[config.mk]
export PLATFORM = ihp-sg13g2
export DESIGN_NAME = inst_fetch_ctrl_flat
export DESIGN_NICKNAME = d
export VERILOG_FILES = /design/src/rtl/inst_fetch_if.sv /design/src/rtl/inst_fetch_ctrl.sv /design/src/flat_wrapper.sv
export SDC_FILE = /design/constraint.sdc
export NUM_CORES = 1
export LEC_CHECK = 0
export ABC_AREA = 1
export ABC_CLOCK_PERIOD_IN_PS = 1700
export BUFFER_PORTS_ARGS = -buffer_cell sg13g2_buf_2
export CELL_PAD_IN_SITES_DETAIL_PLACEMENT = 2
export CELL_PAD_IN_SITES_GLOBAL_PLACEMENT = 2
export CORE_UTILIZATION = 33
export CTS_CLUSTER_DIAMETER = 40
export DETAILED_ROUTE_END_ITERATION = 8
export PLACE_DENSITY = 0.83
export SYNTH_ARGS = -nofsm -noshare
export SYNTH_HDL_FRONTEND = slang
export SYNTH_SLANG_ARGS = --single-unit
[constraint.sdc]
create_clock -name clk -period 1.7 [get_ports clk]
set_clock_uncertainty 0.05 [all_clocks]
set_input_delay 0.34 -clock clk [delete_from_list [all_inputs] [get_ports clk]]
set_output_delay 0.34 -clock clk [all_outputs]
set_load 0.005 [all_outputs]
[src/rtl/inst_fetch_if.sv]
// Fetch-side bus between the instruction fetch controller, the instruction ROM and decode.
// master = fetch controller, slave = ROM/decode/control environment.
interface inst_fetch_if #(
    parameter int ADDR_W = 8,
    parameter int INST_W = 16
);
    logic [ADDR_W-1:0] rom_addr;
    logic [INST_W-1:0] rom_inst;
    logic              inst_valid;
    logic [INST_W-1:0] inst_data;
    logic [ADDR_W-1:0] inst_pc;
    logic              inst_ready;
    logic              redirect_valid;
    logic [ADDR_W-1:0] redirect_pc;
    logic              halt;
    logic              halted;
    logic [15:0]       fetch_count;

    modport master (
        output rom_addr,
        input  rom_inst,
        output inst_valid,
        output inst_data,
        output inst_pc,
        input  inst_ready,
        input  redirect_valid,
        input  redirect_pc,
        input  halt,
        output halted,
        output fetch_count
    );

    modport slave (
        input  rom_addr,
        output rom_inst,
        input  inst_valid,
        input  inst_data,
        input  inst_pc,
        output inst_ready,
        output redirect_valid,
        output redirect_pc,
        output halt,
        input  halted,
        input  fetch_count
    );
endinterface

[src/rtl/inst_fetch_ctrl.sv]
// Instruction fetch controller: walks a fetch PC over a combinational ROM, buffers
// {pc, inst} pairs in a small prefetch FIFO and handles redirects and halt/resume.
module inst_fetch_ctrl #(
    parameter int              ADDR_W   = 8,
    parameter int              INST_W   = 16,
    parameter int              DEPTH    = 2,
    parameter logic [ADDR_W-1:0] RESET_PC = '0
) (
    input  logic         clk,
    input  logic         rst_n,
    inst_fetch_if.master bus
);
    localparam int PTR_W = (DEPTH > 1) ? $clog2(DEPTH) : 1;
    localparam int CNT_W = PTR_W + 1;

    typedef enum logic [1:0] {
        ST_RUN,
        ST_DRAIN,
        ST_HALTED
    } state_t;

    state_t            state_reg;
    logic [ADDR_W-1:0] pc_reg;
    logic [PTR_W-1:0]  rd_ptr_reg;
    logic [PTR_W-1:0]  wr_ptr_reg;
    logic [CNT_W-1:0]  count_reg;
    logic [CNT_W-1:0]  count_next;
    logic [15:0]       fetch_count_reg;
    logic [ADDR_W-1:0] mem_pc   [DEPTH];
    logic [INST_W-1:0] mem_inst [DEPTH];

    logic pop;
    logic push;
    logic fifo_full;

    assign fifo_full = (count_reg == CNT_W'(DEPTH));
    assign pop       = (count_reg != '0) && bus.inst_ready;
    // A full FIFO still accepts a push when the head leaves on the same edge.
    assign push      = (state_reg == ST_RUN) && !bus.halt && !bus.redirect_valid
                       && (!fifo_full || pop);

    always_comb begin
        count_next = count_reg;
        if (push && !pop) begin
            count_next = count_reg + 1'b1;
        end else if (pop && !push) begin
            count_next = count_reg - 1'b1;
        end
    end

    generate
        for (genvar gi = 0; gi < DEPTH; gi++) begin : g_entry
            always_ff @(posedge clk or negedge rst_n) begin
                if (!rst_n) begin
                    mem_pc[gi]   <= '0;
                    mem_inst[gi] <= '0;
                end else if (push && (wr_ptr_reg == PTR_W'(gi))) begin
                    mem_pc[gi]   <= pc_reg;
                    mem_inst[gi] <= bus.rom_inst;
                end
            end
        end
    endgenerate

    always_ff @(posedge clk or negedge rst_n) begin
        if (!rst_n) begin
            state_reg       <= ST_RUN;
            pc_reg          <= RESET_PC;
            rd_ptr_reg      <= '0;
            wr_ptr_reg      <= '0;
            count_reg       <= '0;
            fetch_count_reg <= '0;
        end else if (bus.redirect_valid) begin
            // Flush everything (a same-edge pop is simply discarded with the rest).
            rd_ptr_reg <= wr_ptr_reg;
            count_reg  <= '0;
            pc_reg     <= bus.redirect_pc;
        end else begin
            if (pop) begin
                rd_ptr_reg <= rd_ptr_reg + 1'b1;
            end
            if (push) begin
                wr_ptr_reg <= wr_ptr_reg + 1'b1;
                pc_reg     <= pc_reg + 1'b1;
                if (fetch_count_reg != 16'hFFFF) begin
                    fetch_count_reg <= fetch_count_reg + 16'd1;
                end
            end
            count_reg <= count_next;

            case (state_reg)
                ST_RUN: begin
                    if (bus.halt) state_reg <= ST_DRAIN;
                end
                ST_DRAIN: begin
                    if (!bus.halt) begin
                        state_reg <= ST_RUN;
                    end else if (count_next == '0) begin
                        state_reg <= ST_HALTED;
                    end
                end
                ST_HALTED: begin
                    if (!bus.halt) state_reg <= ST_RUN;
                end
                default: state_reg <= ST_RUN;
            endcase
        end
    end

    assign bus.rom_addr    = pc_reg;
    assign bus.inst_valid  = (count_reg != '0);
    assign bus.inst_data   = mem_inst[rd_ptr_reg];
    assign bus.inst_pc     = mem_pc[rd_ptr_reg];
    assign bus.halted      = (state_reg == ST_HALTED);
    assign bus.fetch_count = fetch_count_reg;
endmodule
[src/flat_wrapper.sv]
// flat-port wrapper written by rule: the top's interface ports become plain ports
module inst_fetch_ctrl_flat 
#(
    parameter int              ADDR_W   = 8,
    parameter int              INST_W   = 16,
    parameter int              DEPTH    = 2,
    parameter logic [ADDR_W-1:0] RESET_PC = '0
)
  (clk, rst_n, bus_rom_addr, bus_rom_inst, bus_inst_valid, bus_inst_data, bus_inst_pc, bus_inst_ready, bus_redirect_valid, bus_redirect_pc, bus_halt, bus_halted, bus_fetch_count);
  inst_fetch_if #(.ADDR_W(ADDR_W), .INST_W(INST_W)) bus_i ();
  input  logic clk;
  input  logic rst_n;
  output wire logic [$bits(bus_i.rom_addr)-1:0] bus_rom_addr;
  input wire logic [$bits(bus_i.rom_inst)-1:0] bus_rom_inst;
  output wire logic [$bits(bus_i.inst_valid)-1:0] bus_inst_valid;
  output wire logic [$bits(bus_i.inst_data)-1:0] bus_inst_data;
  output wire logic [$bits(bus_i.inst_pc)-1:0] bus_inst_pc;
  input wire logic [$bits(bus_i.inst_ready)-1:0] bus_inst_ready;
  input wire logic [$bits(bus_i.redirect_valid)-1:0] bus_redirect_valid;
  input wire logic [$bits(bus_i.redirect_pc)-1:0] bus_redirect_pc;
  input wire logic [$bits(bus_i.halt)-1:0] bus_halt;
  output wire logic [$bits(bus_i.halted)-1:0] bus_halted;
  output wire logic [$bits(bus_i.fetch_count)-1:0] bus_fetch_count;
  assign bus_rom_addr = bus_i.rom_addr;
  assign bus_i.rom_inst = bus_rom_inst;
  assign bus_inst_valid = bus_i.inst_valid;
  assign bus_inst_data = bus_i.inst_data;
  assign bus_inst_pc = bus_i.inst_pc;
  assign bus_i.inst_ready = bus_inst_ready;
  assign bus_i.redirect_valid = bus_redirect_valid;
  assign bus_i.redirect_pc = bus_redirect_pc;
  assign bus_i.halt = bus_halt;
  assign bus_halted = bus_i.halted;
  assign bus_fetch_count = bus_i.fetch_count;
  inst_fetch_ctrl #(.ADDR_W(ADDR_W), .INST_W(INST_W), .DEPTH(DEPTH), .RESET_PC(RESET_PC)) u_core (.clk(clk), .rst_n(rst_n), .bus(bus_i));
endmodule
[ihp-sg13g2_excerpts/config.mk]
# From ihp-sg13g2/config.mk (excerpt)
# A value set with ?= is a default, which the design's own settings replace.
export DONT_USE_CELLS += \
sg13g2_lgcp_1 \
sg13g2_sighold \
sg13g2_slgcp_1 \
sg13g2_dfrbp_2
export MIN_ROUTING_LAYER    ?= Metal2
export MAX_ROUTING_LAYER    ?= Metal5
[ihp-sg13g2_excerpts/tech.lef]
# From ihp-sg13g2/lef/sg13g2_tech.lef (excerpt)
LAYER Metal2
  TYPE ROUTING ;
  DIRECTION VERTICAL ;
  PITCH 0.48 ;
  WIDTH 0.20 ;
END Metal2
LAYER Metal3
  TYPE ROUTING ;
  DIRECTION HORIZONTAL ;
  PITCH 0.42 ;
  WIDTH 0.20 ;
END Metal3
LAYER Metal4
  TYPE ROUTING ;
  DIRECTION VERTICAL ;
  PITCH 0.48 ;
  WIDTH 0.20 ;
END Metal4
LAYER Metal5
  TYPE ROUTING ;
  DIRECTION HORIZONTAL ;
  PITCH 0.42 ;
  WIDTH 0.20 ;
END Metal5
# From ihp-sg13g2/lef/sg13g2_stdcell.lef (excerpt)
SITE CoreSite
  CLASS CORE ;
  SIZE 0.48 BY 3.78 ;
END CoreSite
[ihp-sg13g2_excerpts/setRC.tcl]
# From ihp-sg13g2/setRC.tcl (excerpt)
# Resistance in kohm and capacitance in pF, per um of wire. Final timing uses extracted values instead.
set_layer_rc -layer Metal2 -resistance 2.53519E-03 -capacitance 1.69121E-04
set_layer_rc -layer Metal3 -resistance 1.54329E-03 -capacitance 1.82832E-04
set_layer_rc -layer Metal4 -resistance 6.31424E-04 -capacitance 1.66454E-04
set_layer_rc -layer Metal5 -resistance 6.84051E-04 -capacitance 8.57431E-05
set_wire_rc -signal -resistance 2.07259E-03 -capacitance 1.73072E-04
set_wire_rc -clock -resistance 2.48603E-03 -capacitance 1.44812E-04
[ihp-sg13g2_excerpts/cells.lib]
/* An excerpt, not the whole library; the values are those that the flow read. It holds, for a
   selection of cell families, the type with the most total area after synthesis (run 1). It also
   covers part of the worst setup path after synthesis (run 1). Delay tables are given for some arcs
   of that path, cut to the rows and columns near its slews and loads. The other tables are samples,
   cut to their first index points. Other cells, attributes and tables are omitted. */
/* ihp-sg13g2/lib/sg13g2_stdcell_typ_1p20V_25C.lib */
library (sg13g2_stdcell_typ_1p20V_25C) {
  delay_model : table_lookup;
  capacitive_load_unit (1,pf);
  leakage_power_unit : "1pW";
  time_unit : "1ns";
  voltage_unit : "1V";
  nom_temperature : 25;
  nom_voltage : 1.2;
  operating_conditions (sg13g2_stdcell_typ_1p20V_25C) {
    process : 1;
    temperature : 25;
    voltage : 1.2;
  }
  lu_table_template (TIMING_DELAY_7x7ds1) {
    variable_1 : input_net_transition;
    variable_2 : total_output_net_capacitance;
  }
  power_lut_template (passive_POWER_7x1ds1) {
    variable_1 : input_transition_time;
  }
  cell (sg13g2_buf_4) {
    area : 14.5152;
    pin (X) {
      direction : "output";
      function : "A";
      max_capacitance : 1.2;
      timing () {
        related_pin : "A";
        timing_sense : positive_unate;
        timing_type : combinational;
        cell_fall (TIMING_DELAY_7x7ds1) {
          index_1 ("0.0186, 0.0966, 0.174");
          index_2 ("0.001, 0.0936");
          values ( \
            "0.0624446, 0.126646", \
            "0.0998451, 0.165055", \
            "0.124525, 0.191821" \
          );
        }
      }
    }
    pin (A) {
      direction : "input";
      capacitance : 0.00370215;
    }
  }
  cell (sg13g2_dfrbpq_1) {
    area : 48.9888;
    cell_leakage_power : 510.516;
    pin (Q) {
      direction : "output";
      function : "IQ";
      max_capacitance : 0.3;
      timing () {
        related_pin : "CLK";
        timing_sense : non_unate;
        timing_type : rising_edge;
        cell_rise (TIMING_DELAY_7x7ds1) {
          index_1 ("0.0186, 0.0966");
          index_2 ("0.001, 0.0234");
          values ( \
            "0.156312, 0.221556", \
            "0.193883, 0.259702" \
          );
        }
      }
    }
    pin (CLK) {
      direction : "input";
      capacitance : 0.00276968;
      internal_power () {
        rise_power (passive_POWER_7x1ds1) {
          index_1 ("0.0186, 0.0966");
          values ( \
            "0.0110468, 0.0106605" \
          );
        }
      }
    }
    pin (D) {
      direction : "input";
      capacitance : 0.00141962;
    }
    pin (RESET_B) {
      direction : "input";
      capacitance : 0.00508666;
    }
    ff (IQ,IQN) {
      clear : "RESET_B'";
      clocked_on : "CLK";
      next_state : "D";
    }
  }
  cell (sg13g2_mux2_1) {
    area : 18.144;
    cell_leakage_power : 246.339;
    pin (X) {
      direction : "output";
      function : "(!S*A0)+(S*A1)";
      max_capacitance : 0.3;
    }
    pin (A0) {
      direction : "input";
      capacitance : 0.00278055;
    }
    pin (A1) {
      direction : "input";
      capacitance : 0.00288461;
    }
    pin (S) {
      direction : "input";
      capacitance : 0.00505031;
    }
  }
  cell (sg13g2_nand2_1) {
    area : 7.2576;
    cell_leakage_power : 81.2456;
    pin (Y) {
      direction : "output";
      function : "!(A*B)";
      max_capacitance : 0.3;
    }
    pin (A) {
      direction : "input";
      capacitance : 0.00288593;
    }
    pin (B) {
      direction : "input";
      capacitance : 0.00297812;
    }
  }
  cell (sg13g2_nand3_1) {
    area : 9.072;
    pin (Y) {
      direction : "output";
      function : "!(A*B*C)";
      max_capacitance : 0.3;
      timing () {
        related_pin : "A";
        timing_sense : negative_unate;
        timing_type : combinational;
        cell_rise (TIMING_DELAY_7x7ds1) {
          index_1 ("0.0186, 0.0966");
          index_2 ("0.001, 0.0234, 0.039");
          values ( \
            "0.0256186, 0.0893872, 0.132626", \
            "0.0492942, 0.132368, 0.176997" \
          );
        }
      }
    }
    pin (A) {
      direction : "input";
      capacitance : 0.00287977;
    }
    pin (B) {
      direction : "input";
      capacitance : 0.00300949;
    }
    pin (C) {
      direction : "input";
      capacitance : 0.00297917;
    }
  }
  cell (sg13g2_nor3_2) {
    area : 16.3296;
    pin (Y) {
      direction : "output";
      function : "!(A+B+C)";
      max_capacitance : 0.6;
      timing () {
        related_pin : "C";
        timing_sense : negative_unate;
        timing_type : combinational;
        cell_rise (TIMING_DELAY_7x7ds1) {
          index_1 ("0.0186, 0.0966, 0.174, 0.3294, 0.6408");
          index_2 ("0.001, 0.0468");
          values ( \
            "0.0462979, 0.253526", \
            "0.0695274, 0.282839", \
            "0.0837911, 0.313448", \
            "0.103388, 0.372808", \
            "0.131708, 0.469908" \
          );
        }
      }
    }
    pin (A) {
      direction : "input";
      capacitance : 0.00575969;
    }
    pin (B) {
      direction : "input";
      capacitance : 0.0057518;
    }
    pin (C) {
      direction : "input";
      capacitance : 0.00557185;
    }
  }
  cell (sg13g2_o21ai_1) {
    area : 9.072;
    cell_leakage_power : 126.64;
    pin (Y) {
      direction : "output";
      function : "!((A1+A2)*B1)";
      max_capacitance : 0.3;
    }
    pin (A1) {
      direction : "input";
      capacitance : 0.00337155;
    }
    pin (A2) {
      direction : "input";
      capacitance : 0.0033406;
    }
    pin (B1) {
      direction : "input";
      capacitance : 0.00320963;
    }
  }
}
Cells and area after synthesis (run 1), for the excerpt's cell types
{"cell": "dfrbpq_1", "n": 78, "total_area_um2": 3821.1}
{"cell": "nand2_1", "n": 84, "total_area_um2": 609.6}
{"cell": "o21ai_1", "n": 59, "total_area_um2": 535.2}
{"cell": "mux2_1", "n": 24, "total_area_um2": 435.5}
{"cell": "nand3_1", "n": 38, "total_area_um2": 344.7}
{"cell": "nor3_2", "n": 3, "total_area_um2": 49.0}
{"cell": "buf_4", "n": 2, "total_area_um2": 29.0}
{"cell": "other types (16)", "n": 119, "total_area_um2": 999.5}
{"cell": "all cells", "n": 407, "total_area_um2": 6823.7}

Slew, load and delay along the worst setup path after synthesis (run 1)
No wires, ideal clock.
{"block": "synth_path_start", "path_type": "flip-flop to flip-flop", "launch_clk_at_ns": 0.0000}
{"cell": "dfrbpq_1", "arc": "CLK -> Q", "edge_in_out": "rise -> rise", "input_transition_ns": 0.0000, "fanout": 5, "load_cap_pF": 0.0222, "cell_delay_ns": 0.2090, "out_arrival_ns": 0.2090}
{"cell": "nand2_2", "arc": "B -> Y", "edge_in_out": "rise -> fall", "input_transition_ns": 0.0985, "fanout": 3, "load_cap_pF": 0.0136, "cell_delay_ns": 0.0889, "out_arrival_ns": 0.2979}
{"cell": "nor3_2", "arc": "C -> Y", "edge_in_out": "fall -> rise", "input_transition_ns": 0.0632, "fanout": 5, "load_cap_pF": 0.0170, "cell_delay_ns": 0.1333, "out_arrival_ns": 0.4312}
{"cell": "nand4_1", "arc": "A -> Y", "edge_in_out": "rise -> fall", "input_transition_ns": 0.1456, "fanout": 3, "load_cap_pF": 0.0136, "cell_delay_ns": 0.2052, "out_arrival_ns": 0.6363}
{"cell": "nor3_2", "arc": "C -> Y", "edge_in_out": "fall -> rise", "input_transition_ns": 0.1944, "fanout": 5, "load_cap_pF": 0.0170, "cell_delay_ns": 0.1685, "out_arrival_ns": 0.8048}
{"cell": "nand4_1", "arc": "A -> Y", "edge_in_out": "rise -> fall", "input_transition_ns": 0.1621, "fanout": 3, "load_cap_pF": 0.0133, "cell_delay_ns": 0.2081, "out_arrival_ns": 1.0130}
{"cell": "nor3_2", "arc": "C -> Y", "edge_in_out": "fall -> rise", "input_transition_ns": 0.1936, "fanout": 3, "load_cap_pF": 0.0089, "cell_delay_ns": 0.1268, "out_arrival_ns": 1.1398}
{"cell": "nand3_1", "arc": "A -> Y", "edge_in_out": "rise -> fall", "input_transition_ns": 0.1162, "fanout": 5, "load_cap_pF": 0.0149, "cell_delay_ns": 0.1683, "out_arrival_ns": 1.3081}
{"cell": "buf_4", "arc": "A -> X", "edge_in_out": "fall -> fall", "input_transition_ns": 0.1542, "fanout": 10, "load_cap_pF": 0.0284, "cell_delay_ns": 0.1380, "out_arrival_ns": 1.4461}
{"cell": "nand3_1", "arc": "A -> Y", "edge_in_out": "fall -> rise", "input_transition_ns": 0.0410, "fanout": 1, "load_cap_pF": 0.0031, "cell_delay_ns": 0.0389, "out_arrival_ns": 1.4850}
{"cell": "nand2_1", "arc": "B -> Y", "edge_in_out": "rise -> fall", "input_transition_ns": 0.0406, "fanout": 1, "load_cap_pF": 0.0014, "cell_delay_ns": 0.0438, "out_arrival_ns": 1.5289}
{"block": "synth_capture", "t_arrival_ns": 1.5289, "required_time_ns": 1.5298, "path_slack_ns": 0.0009}

==> flow_summary.yaml, run 1 <==
synth:
  synth_cell_types: 23
  seq_area_frac_synth: 0.560
  synth_common_cells: "nand2_1 (84), dfrbpq_1 (78), o21ai_1 (59), inv_1 (45), nand3_1 (38)"
  yosysTopAreaCellShare: 0.560
  netlist_area_um2: 6820
  synth.avg_cell_area_um2: 16.8
  ys_top_cells_by_area: "dfrbpq_1 (56%), nand2_1 (8.9%), o21ai_1 (7.8%), mux2_1 (6.4%), nand3_1 (5.1%)"
  synthesis.nets: 436
  synth-seq-cells: 78
  syn_inst: 407
  yosysMostFrequentCell: "nand2_1"
  synth_warnings: 1
  synthFlopType: "dfrbpq_1"
  yosys.area.top_type: "dfrbpq_1"
flow_run:
  cap_violations: 0
floorplan:
  start_util: 0.340
  die_x_um: 179
  placementRows: 37
  core_um2: 20100
  taps: 0
  die-height_um: 179
  dieArea_um2: 32000
  ioPinCount: 79
global_route:
  grt_use_metal4: 0
  use_metal2: 0.172
  grt_overflow: 0
  grt_max_degree: 17
  grt_pass1_wl_mm: 24.1
  grt_usage: 0.0671
  use_metal3: 0.103
  grt_busiest_layer: "Metal2"
  grt_pass1_vias: 3497
  grt_antenna_before_repair: 0
critical_path:
  cp-startpoint: "u_core.bus.fetch_count[3]"
  path_class: "reg2reg"
  r2r_end: "u_core.bus.fetch_count[6]"
  cp.arrival_ns: 1.77
  r2r_slack_ns: 0.05
  crit_required_ns: 1.82
  crit_fanout: 8
  worstSetupEndpointType: "register"
  rr_worst_depth: 11
  r2r_start: "u_core.bus.fetch_count[3]"
  cp-start-kind: "register"
detailed_routing:
  detail_route.vias_per_cell: 5.84
  vias: 3208
  drc: 0
  ant_nets: 0
  routedWlPerCell_um: 28.8
  drt_iter0_drc: 125
  first_pass_iters: 4
  wl_mm: 15.8
clock_tree:
  cts.path.max_buffers: 2
  numCtsBuffers: 17
  clock-sinks: 78
  cts_tree: "built"
  cts_hold_buf: 0
  root_buffer: "buf_8"
  clkTransAtPathRegs_ns: 0.03
  clock_latency_ns: 0.29
  htree_levels: 4
sta:
  hold_violations: 0
  slew-limit-headroom: 0.870
  drv_fanout: 1
  period_minus_slack_ns: 1.65
  finalMaxSlewViolations: 0
  worstMarginPinSlew_ns: 0.326
  whs_ns: 0.183
  fin_crit_sh: 0.971
  setup_slack_ns: 0.0494
  setup_violations: 0
  timing.fmax_mhz: 606
finish:
  syn2layout_area_growth_pct: 26.3
  final_core_util: 0.429
  antenna_cells: 0
  stdcell_area_um2: 8620
  drive_gt1_frac: 0.206
  fin_nets: 578
  largest_reg_flops: 32
placed_design:
  dp_hpwl_mm: 12.1
  gp_congestion: 0.503
  place_area_um2: 7810
  dp_slack_ns: 0.0591
  portBuffers: 78
min_path:
  min_from: "bus_rom_inst[14]"
  whs_endpoint: "u_core.mem_inst[30]"
  hold_path_depth: 3
  hp-class: "in2reg"
outcome:
  status: "finished with violations"
  violations: "max-fanout violations"
power:
  p_leak_uw: 0.754
  total_power_uw: 7210
  peakVddDrop_v: 0.00781
  p_per_area_nw_per_um2: 837
[cells by family (layout without fill, tap and decap cells)]
group           after synthesis  count (layout)  share of synthesized area
simple gates                152             152                      0.181
flops                        78              78                      0.560
compound gates               74              74                      0.101
buf+inv                      65             207                     0.0641
mux                          24              24                     0.0638
xor+xnor                     14              14                     0.0298
[repair_timing]
action | in CTS | in global routing
setup buffers | 0 | 6
resized for setup | 0 | 1
setup endpoints to repair | 0 | 12
[metrics by stage]
| step | setup TNS, ns | cells |
|---|---|---|
| floorplan | 0 | 407 |
| global placement | 0 | 524 |
| detailed placement | 0 | 524 |
| CTS | 0 | 543 |
| global route | -0.850 | 549 |
| finish | 0 | 549 |
[placed cells by master (no fill, tap or decap), drive strengths merged, types with 5 or more instances in the layout]
cell type / Yosys / layout
a22oi: 6 / 6
mux2: 24 / 24
inv: 45 / 47
nand2: 86 / 86
o21ai: 59 / 59
a21oi: 7 / 7
nor2: 13 / 13
dfrbpq: 78 / 78
xnor2: 11 / 11
nand3: 38 / 38
nor2b: 6 / 6
buf: 20 / 160
nor3: 5 / 5
[power breakdown]
group	internal [uW]	switching (uW)	total [uW]
Combinational	801	805	1610
Clock	1410	600	2010
Sequential	3370	232	3600
Total	5580	1640	7210
[area by class of cell]
class,count,area [um2]
Fill cell,1323,11500
Inverter,45,245
Timing Repair Buffer,143,1220
Multi-Input combinational cell,264,2570
Clock inverter,2,10.9
Clock buffer,17,749
Sequential cell,78,3820
[layer usage]
| metal | up-vias | wire (um) | part of all wire |
|---|---|---|---|
| Metal3 | 27 | 6880 | 0.44 |
| Metal1 | 1689 | - | - |
| Metal2 | 1492 | 8730 | 0.55 |
| Metal5 | - | 0 | 0 |
| Metal4 | 0 | 175 | 0.011 |
[worst max path at each step]
| stage | endpoint | slack (ns) | depth (start not counted) |
|---|---|---|---|
| 6_report | u_core.bus.fetch_count[6] | 0.05 | 11 |
| 4_1_cts | u_core.bus.fetch_count[12] | 0.05 | 11 |
| 5_1_grt | u_core.bus.fetch_count[4] | -0.08 | 11 |
| 3_3_place_gp | u_core.state_reg[0] | 0.08 | 11 |
| 3_5_place_dp | u_core.state_reg[0] | 0.06 | 11 |
| 2_1_floorplan | u_core.bus.fetch_count[4] | 0.0009 | 10 |
[worst max-delay path, cell delays in order (launching register included)]
cell and delay (ns):
dfrbpq_1 0.19, inv_1 0.06, nor3_2 0.11, nand4_1 0.15, nor3_2 0.13, nand4_1 0.12, buf_2 0.12, nor3_2 0.10
nand3_1 0.17, buf_1 0.19, nand3_1 0.07, nand2_1 0.06
Note: power is estimated with default switching activity, not from simulation.
==> run 2, diff against run 1 <==
--- a/config.mk
+++ b/config.mk
@@ -6,10 +6,10 @@
 export NUM_CORES = 1
 export LEC_CHECK = 0
 export ABC_AREA = 1
-export ABC_CLOCK_PERIOD_IN_PS = 1700
 export BUFFER_PORTS_ARGS = -buffer_cell sg13g2_buf_2
 export CELL_PAD_IN_SITES_DETAIL_PLACEMENT = 2
 export CELL_PAD_IN_SITES_GLOBAL_PLACEMENT = 2
+export CORE_ASPECT_RATIO = 2
 export CORE_UTILIZATION = 33
 export CTS_CLUSTER_DIAMETER = 40
 export DETAILED_ROUTE_END_ITERATION = 8
==> flow_summary.yaml, run 2 (synthesis gave the netlist of run 1 again) <==
outcome:
  status: "finished with violations"
  violations: "max-fanout violations"
detailed_routing:
  metal2Wirelength_mm: 9.33
  vias: 3251
  drc: 0
  routed.top_layer: "Metal4"
  wl_mm: 16.1
  first_pass_iters: 4
  ant_nets: 0
  wl_metal4_um: 227
  drt_iter0_drc: 108
  routedWlPerCell_um: 29.3
  metal3WireLength_mm: 6.54
  detail_route.vias_per_cell: 5.91
floorplan:
  start_util: 0.336
  placementRows: 53
  die_x_um: 137
  ioPinCount: 79
  core_um2: 20300
  dieArea_um2: 32600
  taps: 0
  die-height_um: 238
power:
  peakVddDrop_v: 0.00922
  p_leak_uw: 0.767
  power_frac_comb: 0.220
  intPower_uw: 5570
  total_power_uw: 7220
  power_frac_seq: 0.500
  p_per_area_nw_per_um2: 837
  swShare: 0.228
  p_switching_uw: 1650
  p_clk_frac: 0.279
global_route:
  grt_antenna_before_repair: 0
  grt_max_degree: 17
  grt_pass1_vias: 3660
  grt_usage: 0.0685
  grt_pass1_wl_mm: 25.1
  grt_overflow: 0
placed_design:
  gp_congestion: 0.485
  portBuffers: 78
  place_area_um2: 7810
  dp_hpwl_mm: 12.5
sta:
  finalMaxSlewViolations: 0
  drv_fanout: 1
  timing.fmax_mhz: 624
  worstMarginPinSlew_ns: 0.356
  whs_ns: 0.190
  setup_violations: 0
  slew-limit-headroom: 0.858
  hold_violations: 0
  fin_tns_setup_ns: 0
  fin_crit_sh: 0.942
  period_minus_slack_ns: 1.60
clock_tree:
  clkTransAtPathRegs_ns: 0.03
  cts.path.max_buffers: 2
  clock_latency_ns: 0.29
  root_buffer: "buf_8"
  htree_levels: 4
  cts_hold_buf: 0
  numCtsBuffers: 17
  cts_tree: "built"
  clock-sinks: 78
finish:
  syn2layout_area_growth_pct: 26.5
  final_core_util: 0.425
  fin_nets: 579
  nFillCells: 1355
  drive_gt1_frac: 0.204
  stdcell_area_um2: 8630
  final_cell_mix: "buf_2 (87), nand2_1 (84), dfrbpq_1 (78)"
  layout_commonest_cell: "buf_2"
  antenna_cells: 0
  largest_reg_flops: 32
critical_path:
  worstSetupEndpointType: "register"
  cp-start-kind: "register"
  cp.arrival_ns: 1.72
  path_class: "reg2reg"
  r2r_slack_ns: 0.1
  r2r_end: "u_core.bus.fetch_count[13]"
  r2r_start: "u_core.bus.fetch_count[0]"
  crit_required_ns: 1.82
  crit_fanout: 6
  rr_worst_depth: 12
min_path:
  hp-class: "in2reg"
  hold_path_depth: 3
  min_from: "bus_rom_inst[15]"
  whs_endpoint: "u_core.mem_inst[31]"
flow_run:
  cap_violations: 0
## run 2: routing by layer
metal | global-route usage | vias up
Metal4 | 0.00176 | 0
Metal3 | 0.0988 | 28
Metal2 | 0.180 | 1524
Metal5 | 0 | -
Metal1 | - | 1699
## run 2: final cells by class
class                           count  area, um2  area share
Clock inverter                      2       10.9     0.00126
Inverter                           45        245      0.0284
Sequential cell                    78       3820       0.443
Timing Repair Buffer              144       1240       0.143
Clock buffer                       17        749      0.0868
Multi-Input combinational cell    264       2570       0.298
## run 2: power by group through the flow
stage	logic, uW	registers [uW]	clock network [uW]
finish	1590	3610	2020
global route	1800	3670	2120
CTS	1630	3620	2050
detailed placement	1600	3630	0
global placement	1520	3600	0
floorplan	930	3560	0
## run 2: worst max-delay path by stage
| stage | startpoint | end | slack (ns) |
|---|---|---|---|
| after CTS | u_core.rd_ptr_reg | bus_inst_data[8] | 0.08 |
| after floorplan | u_core.bus.fetch_count[0] | u_core.bus.fetch_count[4] | 0.0009 |
| after global routing | u_core.bus.fetch_count[0] | u_core.bus.fetch_count[13] | -0.03 |
| final | u_core.bus.fetch_count[0] | u_core.bus.fetch_count[13] | 0.1 |
| after global placement | bus_halt | u_core.bus.fetch_count[10] | 0.09 |
| after detailed placement | bus_halt | u_core.bus.fetch_count[9] | -0.001 |
## run 2: what timing repair did
action,CTS,global route
gates resized for setup,0,6
setup endpoints to repair,0,10
setup buffers,0,5
## run 2: per-stage QoR
step,std cells,setup slack (ns)
2_1_floorplan,407,0.000941
3_3_place_gp,526,0.0925
3_5_place_dp,526,-0.00109
4_1_cts,545,0.0815
5_1_grt,550,-0.0311
6_report,550,0.0978
## run 2: worst max-delay path, stage by stage (launching register included)
cell	delay [ns]
dfrbpq_1	0.19
nand2_2	0.07
nor3_2	0.11
nand4_1	0.16
nor3_2	0.15
nand4_1	0.14
buf_1	0.11
nor2_2	0.07
nand3_1	0.12
nand2_2	0.09
buf_8	0.09
nand3_1	0.09
nand2_1	0.05
==> run 3, diff against run 2 <==
--- a/config.mk
+++ b/config.mk
@@ -5,15 +5,14 @@
 export SDC_FILE = /design/constraint.sdc
 export NUM_CORES = 1
 export LEC_CHECK = 0
-export ABC_AREA = 1
 export BUFFER_PORTS_ARGS = -buffer_cell sg13g2_buf_2
 export CELL_PAD_IN_SITES_DETAIL_PLACEMENT = 2
 export CELL_PAD_IN_SITES_GLOBAL_PLACEMENT = 2
 export CORE_ASPECT_RATIO = 2
-export CORE_UTILIZATION = 33
+export CORE_UTILIZATION = 35
 export CTS_CLUSTER_DIAMETER = 40
 export DETAILED_ROUTE_END_ITERATION = 8
-export PLACE_DENSITY = 0.83
+export PLACE_DENSITY = 0.82
 export SYNTH_ARGS = -nofsm -noshare
 export SYNTH_HDL_FRONTEND = slang
 export SYNTH_SLANG_ARGS = --single-unit
==> flow_summary.yaml, run 3 <==
clock_tree:
  numCtsBuffers: 17
  htree_levels: 4
  root_buffer: "buf_8"
  cts_resized: 0
  clock-sinks: 78
  clkTransAtPathRegs_ns: 0.03
  clock_latency_ns: 0.29
  postCtsSetupBuffers: 0
  cts.path.max_buffers: 2
  cts_hold_buf: 0
  cts_tree: "built"
outcome:
  violations: "max-fanout violations"
  status: "finished with violations"
power:
  p_leak_uw: 0.675
  total_power_uw: 7130
  peakVddDrop_v: 0.00616
  p_per_area_nw_per_um2: 878
floorplan:
  die-height_um: 228
  dieArea_um2: 29900
  die_x_um: 131
  ioPinCount: 79
  start_util: 0.358
  core_um2: 18100
  taps: 0
  placementRows: 50
placed_design:
  gp_congestion: 0.501
  dp.cells: 382
  portBuffers: 78
  dp_hpwl_mm: 10.6
sta:
  setup_violations: 0
  fin_crit_sh: 0.885
  fin_tns_setup_ns: 0
  hold_violations: 0
  whs_ns: 0.164
  rsz0062_at_grt: "no"
  finalMaxSlewViolations: 0
  worstMarginPinSlew_ns: 0.278
  slew-limit-headroom: 0.889
  drv_fanout: 1
  period_minus_slack_ns: 1.50
  timing.fmax_mhz: 665
finish:
  final_cells: 401
  fin_nets: 430
  layout_commonest_cell: "buf_2"
  antenna_cells: 0
  drive_gt1_frac: 0.272
  syn2layout_area_growth_pct: 25.0
  final_cell_mix: "buf_2 (87), mux2_1 (79), dfrbpq_1 (78)"
  largest_reg_flops: 32
  final_core_util: 0.448
critical_path:
  crit_fanout: 7
  r2r_slack_ns: 0.28
  cp-endpoint: "bus_inst_data[15]"
  rr_worst_depth: 6
  cp.arrival_ns: 1.11
  cp-start-kind: "register"
  r2r_end: "u_core.bus.fetch_count[10]"
  r2r_start: "u_core.state_reg[0]"
  path_class: "reg2out"
  cp-startpoint: "u_core.rd_ptr_reg"
  crit_required_ns: 1.31
  worstSetupEndpointType: "output port"
global_route:
  grt_pass1_wl_mm: 20.5
  grt_max_degree: 17
  grt_overflow: 0
  grt_pass1_vias: 2824
  grt_antenna_before_repair: 0
  grt_usage: 0.0643
synth:
  synthesis.nets: 314
  syn_inst: 285
  yosysTopAreaCellShare: 0.588
  synth_common_cells: "mux2_1 (79), dfrbpq_1 (78), nand2_1 (22), o21ai_1 (13), nand4_1 (9)"
  yosysMostFrequentCell: "mux2_1"
  synthMuxAreaShare: 0.220
  synth_warnings: 1
  synth.avg_cell_area_um2: 22.8
  ys_top_cells_by_area: "dfrbpq_1 (59%), mux2_1 (22%), nand2_1 (2.5%), o21ai_1 (1.8%), xor2_1 (1.8%)"
  synthSimpleGateAreaFrac: 0.104
  yosys.area.top_type: "dfrbpq_1"
  netlist_area_um2: 6500
  seq_area_frac_synth: 0.588
  synth-xor-area-share: 0.0313
  synth_cell_types: 31
  synthFlopType: "dfrbpq_1"
  synth_compound_area_frac: 0.0377
  synth-seq-cells: 78
  synth_comb_area_leader: "multiplexers"
detailed_routing:
  vias: 2450
  drc: 0
  detail_route.vias_per_cell: 6.11
  first_pass_iters: 4
  ant_nets: 0
  drt_iter0_drc: 105
  wl_mm: 13.3
  routedWlPerCell_um: 33.2
flow_run:
  cap_violations: 0
min_path:
  min_from: "bus_redirect_pc[5]"
  hp-class: "in2reg"
## run 3: how the worst min path moves through the flow
stage,to,slack (ns),cells after the start
6_report,u_core.bus.rom_addr[5],0.16,3
5_1_grt,u_core.bus.rom_addr[5],0.15,3
4_1_cts,u_core.bus.rom_addr[5],0.14,3
3_5_place_dp,u_core.bus.fetch_count[15],0.25,1
3_3_place_gp,u_core.bus.fetch_count[6],0.23,1
2_1_floorplan,u_core.bus.fetch_count[6],0.23,1
## run 3: logic make-up after synthesis
| logic type | count (synthesis) |
|---|---|
| flops | 78 |
| buf+inv | 15 |
| xor+xnor | 14 |
| simple gates | 74 |
| compound gates | 25 |
| mux | 79 |
## run 3: critical path: stages, from the launching register on
cell and delay (ns):
dfrbpq_1 0.29, buf_1 0.24, mux2_1 0.21, buf_2 0.08
## run 3: where the power goes
part	switching, uW	internal, uW
Clock	585	1410
Combinational	525	899
Sequential	313	3400
Total	1420	5710
## run 3: per-layer routing
| layer | GRT usage | routed length (um) |
|---|---|---|
| Metal5 | 0 | 0 |
| Metal4 | 0 | 18 |
| Metal2 | 0.183 | 8140 |
| Metal3 | 0.0869 | 5140 |
## run 3: through the flow
step           worst slack (ns)  area [um2]
3_5_place_dp              0.127        7360
2_1_floorplan             0.283        6500
6_report                  0.195        8120
5_1_grt                   0.104        8120
4_1_cts                   0.169        8120
3_3_place_gp              0.120        7360
## run 3: area by class of cell
class / instances / area (um2)
Inverter: 3 / 16.3
Multi-Input combinational cell: 192 / 2560
Clock inverter: 2 / 10.9
Clock buffer: 17 / 749
Fill cell: 1114 / 10000
Timing Repair Buffer: 109 / 965
Sequential cell: 78 / 3820
